===== config.mk =====
export PLATFORM = ihp-sg13g2
export DESIGN_NAME = pll_lock_supervisor
export DESIGN_NICKNAME = d
export VERILOG_FILES = /design/src/rtl/pll_sup_pkg.sv /design/src/rtl/pll_lock_supervisor_sync.sv /design/src/rtl/pll_lock_supervisor.sv
export SDC_FILE = /design/constraint.sdc
export NUM_CORES = 1
export LEC_CHECK = 0
export BUFFER_PORTS_ARGS = -buffer_cell sg13g2_buf_2
export CAP_MARGIN = 30
export CORE_MARGIN = 24
export CORE_UTILIZATION = 67
export CTS_BUF_LIST = sg13g2_buf_4 sg13g2_buf_8
export DETAILED_ROUTE_END_ITERATION = 6
export PLACE_DENSITY = 0.87
export SLEW_MARGIN = 10
export SYNTH_ARGS = -nofsm -noshare
export SYNTH_HDL_FRONTEND = slang
export SYNTH_SLANG_ARGS = --single-unit

===== constraint.sdc =====
create_clock -name clkin -period 2.9 [get_ports clkin]
set_input_delay 0.145 -clock clkin [delete_from_list [all_inputs] [get_ports clkin]]
set_output_delay 0.145 -clock clkin [all_outputs]
set_load 0.01 [all_outputs]

===== src/rtl/pll_sup_pkg.sv =====
// pll_sup_pkg: shared types and helpers for the PLL lock supervisor.
//   pll_state_e  - supervisor FSM state encoding (also exported on state_o)
//   LOSS_CNT_W   - width of the saturating lock-loss counter
//   cnt_w()      - bits needed to hold a counter value 0..max_val
package pll_sup_pkg;

  typedef enum logic [2:0] {
    PLL_RST   = 3'd0,
    WAIT_LOCK = 3'd1,
    STABLE    = 3'd2,
    RELEASE   = 3'd3,
    RUN       = 3'd4,
    FAIL      = 3'd5
  } pll_state_e;

  localparam int LOSS_CNT_W = 8;

  function automatic int cnt_w(input int max_val);
    return (max_val < 1) ? 1 : $clog2(max_val + 1);
  endfunction

endpackage


===== src/rtl/pll_lock_supervisor_sync.sv =====
// sync_2ff: two-flop synchroniser for a single level signal.
//   clk - destination clock
//   rst - synchronous active-high reset, clears both flops
//   d   - asynchronous input level
//   q   - synchronised level, two clk edges behind d
module sync_2ff (
  input  logic clk,
  input  logic rst,
  input  logic d,
  output logic q
);

  logic meta;

  always_ff @(posedge clk) begin
    if (rst) begin
      meta <= 1'b0;
      q    <= 1'b0;
    end else begin
      meta <= d;
      q    <= meta;
    end
  end

endmodule


===== src/rtl/pll_lock_supervisor.sv =====
// pll_lock_supervisor: sequences PLL reset, qualifies PLL lock and releases
// downstream domain resets in index order. Runs on the reference clock.
//
// Ports:
//   clkin             - reference clock
//   reset             - synchronous active-high reset
//   pll_lock_in       - raw PLL LOCK, asynchronous to clkin
//   pll_reset_o       - PLL reset (active-high)
//   domain_rst_o      - per-domain resets (active-high), index 0 released first
//   all_ready_o       - high only while in RUN
//   fail_o            - sticky failure flag, cleared only by reset
//   lock_loss_count_o - saturating count of lock losses seen in RUN
//   state_o           - current FSM state (pll_state_e encoding), for debug
//
// There are no valid/ready handshakes here: pll_lock_in is a level that is
// synchronised internally and every output is a registered level.
//
// Optional build macro PLL_SUP_GLITCH_FILTER_EN: when defined, a loss in RUN
// is declared only after GLITCH_CYCLES consecutive low lock samples.
module pll_lock_supervisor
  import pll_sup_pkg::*;
#(
  parameter int NUM_DOMAINS         = 2,
  parameter int LOCK_STABLE_CYCLES  = 1024,
  parameter int LOCK_TIMEOUT_CYCLES = 270000,
  parameter int PLL_RST_CYCLES      = 16,
  parameter int RELEASE_GAP_CYCLES  = 8,
  parameter int MAX_RETRIES         = 3,
  parameter int GLITCH_CYCLES       = 4
) (
  input  logic                   clkin,
  input  logic                   reset,
  input  logic                   pll_lock_in,
  output logic                   pll_reset_o,
  output logic [NUM_DOMAINS-1:0] domain_rst_o,
  output logic                   all_ready_o,
  output logic                   fail_o,
  output logic [LOSS_CNT_W-1:0]  lock_loss_count_o,
  output logic [2:0]             state_o
);

  if (NUM_DOMAINS < 1 || NUM_DOMAINS > 8 || GLITCH_CYCLES < 1) begin : g_param_check
    $error("pll_lock_supervisor: parameter out of range");
  end

  localparam int REL_MAX = RELEASE_GAP_CYCLES * NUM_DOMAINS;
  localparam int RST_W   = cnt_w(PLL_RST_CYCLES);
  localparam int TO_W    = cnt_w(LOCK_TIMEOUT_CYCLES);
  localparam int STB_W   = cnt_w(LOCK_STABLE_CYCLES);
  localparam int REL_W   = cnt_w(REL_MAX);
  localparam int RTY_W   = cnt_w(MAX_RETRIES);

  // Each counter starts at 0 on state entry, so the last cycle of a phase of
  // length N is the one where the counter reads N-1.
  localparam logic [RST_W-1:0] RST_LAST = RST_W'(PLL_RST_CYCLES - 1);
  localparam logic [TO_W-1:0]  TO_LAST  = TO_W'(LOCK_TIMEOUT_CYCLES - 1);
  localparam logic [STB_W-1:0] STB_LAST = STB_W'(LOCK_STABLE_CYCLES - 1);
  localparam logic [REL_W-1:0] REL_END  = REL_W'(REL_MAX);
  localparam logic [RTY_W-1:0] RTY_MAX  = RTY_W'(MAX_RETRIES);

  pll_state_e       state;
  logic             lock_s;
  logic [RST_W-1:0] rst_cnt;
  logic [TO_W-1:0]  to_cnt;
  logic [STB_W-1:0] stab_cnt;
  logic [REL_W-1:0] rel_cnt;
  logic [REL_W-1:0] rel_nxt;
  logic [RTY_W-1:0] retry_cnt;
  logic [RTY_W-1:0] retry_nxt;
  logic             run_loss;

  sync_2ff u_lock_sync (
    .clk (clkin),
    .rst (reset),
    .d   (pll_lock_in),
    .q   (lock_s)
  );

  assign rel_nxt   = rel_cnt + 1'b1;
  assign retry_nxt = retry_cnt + 1'b1;
  assign state_o   = state;

`ifdef PLL_SUP_GLITCH_FILTER_EN
  localparam int GL_W = cnt_w(GLITCH_CYCLES);
  localparam logic [GL_W-1:0] GL_FULL = GL_W'(GLITCH_CYCLES);
  logic [GL_W-1:0] glitch_cnt;
  // Loss is acted on the cycle after the filter fills.
  assign run_loss = (glitch_cnt == GL_FULL);
`else
  assign run_loss = ~lock_s;
`endif

  always_ff @(posedge clkin) begin
    if (reset) begin
      state             <= PLL_RST;
      pll_reset_o       <= 1'b1;
      domain_rst_o      <= '1;
      all_ready_o       <= 1'b0;
      fail_o            <= 1'b0;
      lock_loss_count_o <= '0;
      retry_cnt         <= '0;
      rst_cnt           <= '0;
      to_cnt            <= '0;
      stab_cnt          <= '0;
      rel_cnt           <= '0;
`ifdef PLL_SUP_GLITCH_FILTER_EN
      glitch_cnt        <= '0;
`endif
    end else begin
      case (state)
        PLL_RST: begin
          if (rst_cnt == RST_LAST) begin
            state       <= WAIT_LOCK;
            pll_reset_o <= 1'b0;
            to_cnt      <= '0;
          end else begin
            rst_cnt <= rst_cnt + 1'b1;
          end
        end

        WAIT_LOCK: begin
          if (lock_s) begin
            state    <= STABLE;
            stab_cnt <= '0;
          end else if (to_cnt == TO_LAST) begin
            retry_cnt   <= retry_nxt;
            pll_reset_o <= 1'b1;
            if (retry_nxt == RTY_MAX) begin
              state  <= FAIL;
              fail_o <= 1'b1;
            end else begin
              state   <= PLL_RST;
              rst_cnt <= '0;
            end
          end else begin
            to_cnt <= to_cnt + 1'b1;
          end
        end

        STABLE: begin
          if (!lock_s) begin
            state  <= WAIT_LOCK;
            to_cnt <= '0;
          end else if (stab_cnt == STB_LAST) begin
            state   <= RELEASE;
            rel_cnt <= '0;
          end else begin
            stab_cnt <= stab_cnt + 1'b1;
          end
        end

        RELEASE: begin
          if (!lock_s) begin
            state        <= WAIT_LOCK;
            domain_rst_o <= '1;
            to_cnt       <= '0;
          end else if (rel_cnt == REL_END) begin
            state       <= RUN;
            all_ready_o <= 1'b1;
            retry_cnt   <= '0;
`ifdef PLL_SUP_GLITCH_FILTER_EN
            glitch_cnt  <= '0;
`endif
          end else begin
            rel_cnt <= rel_nxt;
            // Domain i drops when the cycle count since entry hits GAP*(i+1).
            for (int i = 0; i < NUM_DOMAINS; i++) begin
              if (rel_nxt == REL_W'(RELEASE_GAP_CYCLES * (i + 1))) begin
                domain_rst_o[i] <= 1'b0;
              end
            end
          end
        end

        RUN: begin
          retry_cnt <= '0;
          if (run_loss) begin
            state        <= PLL_RST;
            pll_reset_o  <= 1'b1;
            domain_rst_o <= '1;
            all_ready_o  <= 1'b0;
            rst_cnt      <= '0;
            if (lock_loss_count_o != {LOSS_CNT_W{1'b1}}) begin
              lock_loss_count_o <= lock_loss_count_o + 1'b1;
            end
          end else begin
`ifdef PLL_SUP_GLITCH_FILTER_EN
            glitch_cnt <= lock_s ? '0 : glitch_cnt + 1'b1;
`endif
          end
        end

        FAIL: begin
          pll_reset_o  <= 1'b1;
          domain_rst_o <= '1;
          all_ready_o  <= 1'b0;
          fail_o       <= 1'b1;
        end

        default: begin
          state        <= PLL_RST;
          pll_reset_o  <= 1'b1;
          domain_rst_o <= '1;
          all_ready_o  <= 1'b0;
          rst_cnt      <= '0;
        end
      endcase
    end
  end

endmodule


==> results.py, run 1 <==
metrics = {
    "global_route": {
        "grt_pass1_vias": 3018,
        "overflow": 0,
        "grt_max_degree": 17,
        "grt_util_all_layers_pct": 7.27,
        "grt_pass1_wl_mm": 18.0,
        "antenna_found_initial": 0,
    },
    "layout": {
        "num-nets-final": 504,
        "num-fill-cells": 336,
        "n_antenna_cell": 0,
        "final_area_mm2": 0.00723,
        "seq_area_mm2": 0.00294,
        "fin_cells": 503,
        "multi_input_comb_area_mm2": 0.00298,
        "synthToLayoutAreaGrowth_pct": 15.6,
        "layout-drive-gt1-share_pct": 8.95,
    },
    "timing": {
        "maxSlewViolCount": 0,
        "min_period_over_period_pct": 60.6,
        "hold_violations": 0,
        "tns_ps": 0,
        "grt_setup_unrepaired": "no",
        "drv_fanout": 1,
        "max_slew_margin_pct": 84.5,
        "fin_crit_ps": 1760,
        "fin_worst_skew_ps": 8.59,
        "worstMarginPinSlew_ps": 388,
        "fmax_mhz": 569,
        "setup_viol": 0,
        "fin_ws_ps": 1140,
    },
    "placement": {
        "dp_worst_setup_slack_ps": 1270,
        "dpl.cell_count": 480,
        "placed_area_mm2": 0.00678,
        "portBuffers": 18,
        "place_hpwl_mm": 7.96,
        "place.gp.congestion": 0.484,
    },
    "min_path": {
        "worstHoldStart": "u_lock_sync.meta",
        "min_to": "u_lock_sync.q",
        "hp-class": "reg2reg",
        "hold_path_depth": 1,
    },
    "route": {
        "drc_errors": 0,
        "ant_nets": 0,
        "finalWirelength_mm": 10.7,
        "num_vias": 3096,
        "via_per_inst": 6.16,
        "wl_per_cell_um": 21.3,
        "firstDrtPassIters": 4,
        "drt_iter0_markers": 271,
    },
    "worst_setup_path": {
        "r2r_end": "to_cnt[3]",
        "path_class": "reg2reg",
        "path_cells": "buf_1 -> nor2_1 -> nand3_1 -> a21oi_2 -> buf_1 -> nand4_1 -> xor2_1 -> nor2_1",
        "cp.required_ps": 3110,
        "worst_setup_path_end_kind": "flip-flop",
        "cp.arrival_ps": 1970,
        "rrSetupSlack_ps": 1140,
        "worstSetupStartpointType": "flip-flop",
        "reg2reg_depth": 8,
        "crit_fanout": 8,
        "slowest_delay_ps": 260,
        "slowest_stage": "nor2_1",
        "rr_startpoint": "state_o[0]",
    },
    "clock_network": {
        "clock-sinks": 60,
        "postCtsResizedCells": 0,
        "cts_buffers": 17,
        "cts.clk_slew.worst_paths_ps": 30,
        "clockBufferDepth": 2,
        "root_buffer": "buf_4",
        "htree_levels": 4,
        "clk_latency_ps": 340,
        "cts_tree": "built",
    },
    "synthesis": {
        "muxShareOfSynthArea_pct": 0,
        "synth_top_area_cell": "dfrbpq_1",
        "synth-compound-area-share_pct": 10.9,
        "yosysSeqAreaShare_pct": 47.0,
        "ys_ff_latch": 60,
        "syn_avg_cell_area_um2": 15.6,
        "synth_ff_type": "dfrbpq_1",
        "synth-simple-area-share_pct": 30.8,
        "synth.area.top_cells": "dfrbpq_1, nor2_1, xor2_1",
        "syn_inst": 400,
        "synth_comb_area_leader": "simple AND/OR/NAND/NOR gates",
        "ys_warn_count": 1,
        "syn_area_mm2": 0.00625,
        "synth_top_area_share_pct": 47.0,
        "yosysUniqueCellTypes": 35,
        "synth-xor-area-share_pct": 6.04,
    },
    "power": {
        "power_frac_seq_pct": 60.9,
        "leakagePower_nw": 135,
        "clockPowerShare_pct": 35.1,
        "power.density_mw_per_mm2": 258,
        "switchingPower_mw": 0.295,
        "intPower_mw": 1.57,
        "power_frac_comb_pct": 4.0,
        "peakVddDrop_mv": 3.99,
        "switching_share_pct": 15.8,
    },
    "job": {
        "max_cap_viol_count": 0,
    },
    "floorplan": {
        "start_util_pct": 71.4,
        "core_area_mm2": 0.00875,
        "die_area_mm2": 0.0209,
        "fp.dieH_um": 145,
        "taps": 0,
        "row_count": 24,
        "io_pins": 19,
        "die_x_um": 145,
    },
    "status": {
        "status": "finished with violations",
        "violations": "max-fanout violations",
    },
}
-- power groups by stage --
stage | Sequential, mW | Clock [mW] | Combinational, mW
floorplan | 1.14 | 0 | 0.0600
global placement | 1.14 | 0 | 0.0662
detailed placement | 1.14 | 0 | 0.0695
CTS | 1.13 | 0.665 | 0.0720
global route | 1.13 | 0.703 | 0.0835
finish | 1.13 | 0.655 | 0.0744
-- what timing repair did --
| item | in CTS | in global routing |
|---|---|---|
| setup buffers | 0 | 0 |
| hold buffers | 2 | 0 |
| hold endpoints to repair | 4 | 0 |
-- worst max-delay path: cells and delay by family, from the launching register on --
| family | cells | cell delay, ps |
|---|---|---|
| XOR/XNOR | 1 | 130 |
| AO/OA/AOI/OAI | 1 | 200 |
| buffers and inverters | 2 | 360 |
| AND/OR/NAND/NOR | 4 | 720 |
| flip-flops | 1 | 220 |
-- synth_stat cells (all sizes together) (10+ instances only) --
| master | number |
|---|---|
| nand2b | 10 |
| a21oi | 33 |
| nor3 | 12 |
| o21ai | 25 |
| xor2 | 19 |
| nor2b | 13 |
| nand2 | 27 |
| inv | 19 |
| nand4 | 17 |
| buf | 18 |
| nand3 | 26 |
| dfrbpq | 60 |
| nor2 | 58 |
| and3 | 12 |
-- sequential cells by signal, indices dropped and copies added (netlist names) --
register,cells
u_lock_sync.q,1
rst_cnt,5
state_o,3
domain_rst_o,2
all_ready_o,1
pll_reset_o,1
stab_cnt,11
to_cnt,19
fail_o,1
u_lock_sync.meta,1
lock_loss_count_o,8
retry_cnt,2
rel_cnt,5
-- final cells by class --
class | count | share of cell area (%)
clock buffers | 17 | 5.42
clock inverters | 4 | 0.301
inverters | 19 | 1.51
multi-input cells | 302 | 41.3
flip-flops and latches | 60 | 40.7
tie cells | 60 | 6.03
repair buffers | 41 | 4.82
-- cell usage in the layout (no fill, tap or decap), types with 17 or more instances in the layout --
| cell type | n |
|---|---|
| nand4_1 | 17 |
| o21ai_1 | 25 |
| a21oi_1 | 30 |
| nand2_1 | 27 |
| buf_1 | 21 |
| tiehi | 60 |
| xor2_1 | 19 |
| nand3_1 | 26 |
| nor2_1 | 56 |
| buf_2 | 18 |
| dfrbpq_1 | 60 |
| inv_1 | 22 |
-- metal layers --
metal | vias up | routed length [um] | GRT usage, %
Metal2 | 1407 | 5750 | 19.1
Metal1 | 1580 | - | -
Metal4 | 2 | 566 | 0.107
Metal3 | 107 | 4380 | 10.8
Metal5 | - | 12 | 0
-- how the worst max path moves through the flow --
stage,from,end,slack (ps),depth (start not counted)
2_1_floorplan,state_o[0],rel_cnt[1],1740,7
3_3_place_gp,state_o[2],to_cnt[11],1360,9
3_5_place_dp,state_o[0],to_cnt[2],1270,8
4_1_cts,state_o[0],to_cnt[3],1190,8
5_1_grt,state_o[0],to_cnt[9],1010,8
6_report,state_o[0],to_cnt[3],1140,8
-- cell families (layout without fill, tap and decap cells) --
| kind of cell | Yosys count | after routing |
|---|---|---|
| AOI/OAI and AO/OA | 68 | 68 |
| xor gates and xnor gates | 26 | 26 |
| buffers and inverters | 37 | 81 |
| DFF | 60 | 60 |
| other | 1 | 60 |
| and+or+nand+nor | 208 | 208 |
-- through the flow --
| stage | hold WS, ps | util [%] | power [mW] |
|---|---|---|---|
| final | 268 | 82.6 | 1.86 |
| after global routing | 279 | 82.6 | 1.92 |
| after CTS | 266 | 82.6 | 1.87 |
| after detailed placement | 257 | 77.5 | 1.21 |
| after global placement | 261 | 77.5 | 1.21 |
| after floorplan | 235 | - | 1.20 |
No activity file was read; power rests on OpenSTA's default activity.
==> run 2: changes to the inputs <==
CORE_UTILIZATION = 62   (was 67)
PLACE_DENSITY = 0.81   (was 0.87)
clock period = 1.8 ns   (was 2.9 ns; I/O delays follow)
==> run 2 against run 1 <==
  * The run still ends with max-fanout violations unresolved
  * Register-to-register slack worse by 890 ps
  * Utilization shrank 6.2 points
  * Critical path depth down 1
  * First-iteration DRC count down 32%
  * Count of clock-buffer cells in the layout unchanged
  * Combinational power up 60%
  * Fmax is 14% higher
  * Via count is 1.1% lower
  * Largest cell class unchanged
  * Largest power group unchanged
  * Highest routed layer is now Metal4
==> results.py, run 2 (synthesis results as in run 1) <==
metrics = {
    "status": {
        "status": "finished with violations",
        "violations": "max-fanout violations",
    },
    "timing": {
        "drv_fanout": 1,
        "max_slew_margin_pct": 85.3,
        "grt_setup_unrepaired": "no",
        "maxSlewViolCount": 0,
        "fin_worst_skew_ps": 4.60,
        "fin_crit_ps": 1540,
        "hold_violations": 0,
        "worstMarginPinSlew_ps": 370,
        "tns_ps": 0,
        "fmax_mhz": 648,
        "hold_ws_ps": 271,
        "min_period_over_period_pct": 85.7,
        "fin_ws_ps": 257,
        "setup_viol": 0,
    },
    "clock_network": {
        "htree_levels": 4,
        "cts_buffers": 17,
        "post-cts-setup-buffer-count": 0,
        "cts_tree": "built",
        "clock-sinks": 60,
        "cts.clk_slew.worst_paths_ps": 30,
        "clockBufferDepth": 2,
        "postCtsResizedCells": 0,
        "root_buffer": "buf_4",
        "clk_latency_ps": 330,
        "holdBufCountCts": 2,
    },
    "power": {
        "power.density_mw_per_mm2": 413,
        "power_frac_seq_pct": 61.1,
        "clockPowerShare_pct": 34.9,
        "peakVddDrop_mv": 4.21,
        "switchingPower_mw": 0.464,
        "leakagePower_nw": 177,
        "intPower_mw": 2.53,
        "switching_share_pct": 15.5,
        "power_frac_comb_pct": 4.0,
    },
    "route": {
        "firstDrtPassIters": 4,
        "finalWirelength_mm": 10.7,
        "ant_nets": 0,
        "num_vias": 3063,
        "drt_iter0_markers": 185,
        "drc_errors": 0,
        "wl_per_cell_um": 21.2,
        "via_per_inst": 6.07,
    },
    "floorplan": {
        "start_util_pct": 66.0,
        "io_pins": 19,
        "die_x_um": 148,
        "fp.dieH_um": 148,
        "core_area_mm2": 0.00948,
        "die_area_mm2": 0.0220,
        "taps": 0,
        "row_count": 25,
    },
    "worst_setup_path": {
        "rr_startpoint": "to_cnt[2]",
        "crit_family": "simple AND/OR/NAND/NOR gates",
        "slowest_stage": "nand4_1",
        "cp.arrival_ps": 1750,
        "worstSetupStartpoint": "to_cnt[2]",
        "crit_fanout": 7,
        "path_class": "reg2reg",
        "worstSetupStartpointType": "flip-flop",
        "rrSetupSlack_ps": 260,
        "path_cells": "and4_2 -> and3_1 -> nand4_1 -> buf_1 -> nand3_1 -> xnor2_1 -> nor2b_1",
        "cp.required_ps": 2010,
        "slowest_delay_ps": 330,
        "cp_num_buf_inv": 1,
        "worst_setup_path_end_kind": "flip-flop",
    },
    "global_route": {
        "grt_pass1_wl_mm": 17.7,
        "grt_pass1_vias": 2994,
        "antenna_found_initial": 0,
        "overflow": 0,
        "grt_util_all_layers_pct": 6.96,
        "grt_max_degree": 17,
    },
    "layout": {
        "most-common-layout-cells": "dfrbpq_1, tiehi, nor2_1",
        "largest_register_ffs": 19,
        "layout-drive-gt1-share_pct": 8.91,
        "post-route-util_pct": 76.4,
        "num-nets-final": 506,
        "reg_top3": "to_cnt x19, stab_cnt x11, lock_loss_count_o x8",
        "num-fill-cells": 412,
        "synthToLayoutAreaGrowth_pct": 15.8,
        "n_antenna_cell": 0,
        "top_register": "to_cnt",
    },
    "job": {
        "max_cap_viol_count": 0,
    },
    "min_path": {
        "hp-class": "reg2reg",
        "worstHoldStart": "u_lock_sync.meta",
    },
    "placement": {
        "dp_worst_setup_slack_ps": 291,
        "place.gp.congestion": 0.488,
        "place_hpwl_mm": 7.98,
        "portBuffers": 18,
    },
}
[run 2: cell count changes in the layout (fill, tap and decap cells not counted), sizes merged]
cell	change
buf	+2
[run 2: per-layer routing]
| layer | GRT usage [%] | up-vias | routed length (um) |
|---|---|---|---|
| Metal3 | 10.7 | 96 | 4570 |
| Metal2 | 17.8 | 1380 | 5650 |
| Metal5 | 0 | - | 0 |
| Metal1 | - | 1587 | - |
| Metal4 | 0.0627 | 0 | 463 |
[run 2: worst paths after layout]
| kind | cells past startpoint | endpoint |
|---|---|---|
| hold reg to reg | 1 | u_lock_sync.q |
| setup reg to reg | 7 | to_cnt[18] |
| setup / recovery | 7 | to_cnt[18] |
| hold / removal | 1 | u_lock_sync.q |
[run 2: power by group through the flow]
stage | sequential (mW) | combinational (mW) | clock (mW)
floorplan | 1.84 | 0.0966 | 0
global placement | 1.84 | 0.110 | 0
detailed placement | 1.84 | 0.112 | 0
CTS | 1.83 | 0.116 | 1.07
global route | 1.83 | 0.133 | 1.12
finish | 1.83 | 0.119 | 1.04
[run 2: area by class of cell]
| type | count | area [um2] | share of cell area (%) |
|---|---|---|---|
| clock buffer | 17 | 392 | 5.41 |
| clock inverter | 4 | 21.8 | 0.301 |
| inverter | 19 | 109 | 1.50 |
| multi-input combinational | 302 | 2980 | 41.2 |
| sequential | 60 | 2940 | 40.6 |
| tie | 60 | 435 | 6.01 |
| timing repair buffer | 43 | 363 | 5.01 |
[run 2: worst reg2reg max path: stages (launching register included)]
cell	delay [ps]
dfrbpq_1	200
and4_2	240
and3_1	160
nand4_1	330
buf_1	210
nand3_1	80
xnor2_1	100
nor2b_1	100
[run 2: per-stage QoR]
stage / instances / power (mW) / cell area, um2
4_1_cts: 505 / 3.01 / 7240
3_3_place_gp: 482 / 1.95 / 6790
6_report: 505 / 2.99 / 7240
3_5_place_dp: 482 / 1.96 / 6790
5_1_grt: 505 / 3.08 / 7240
2_1_floorplan: 459 / 1.94 / 6680
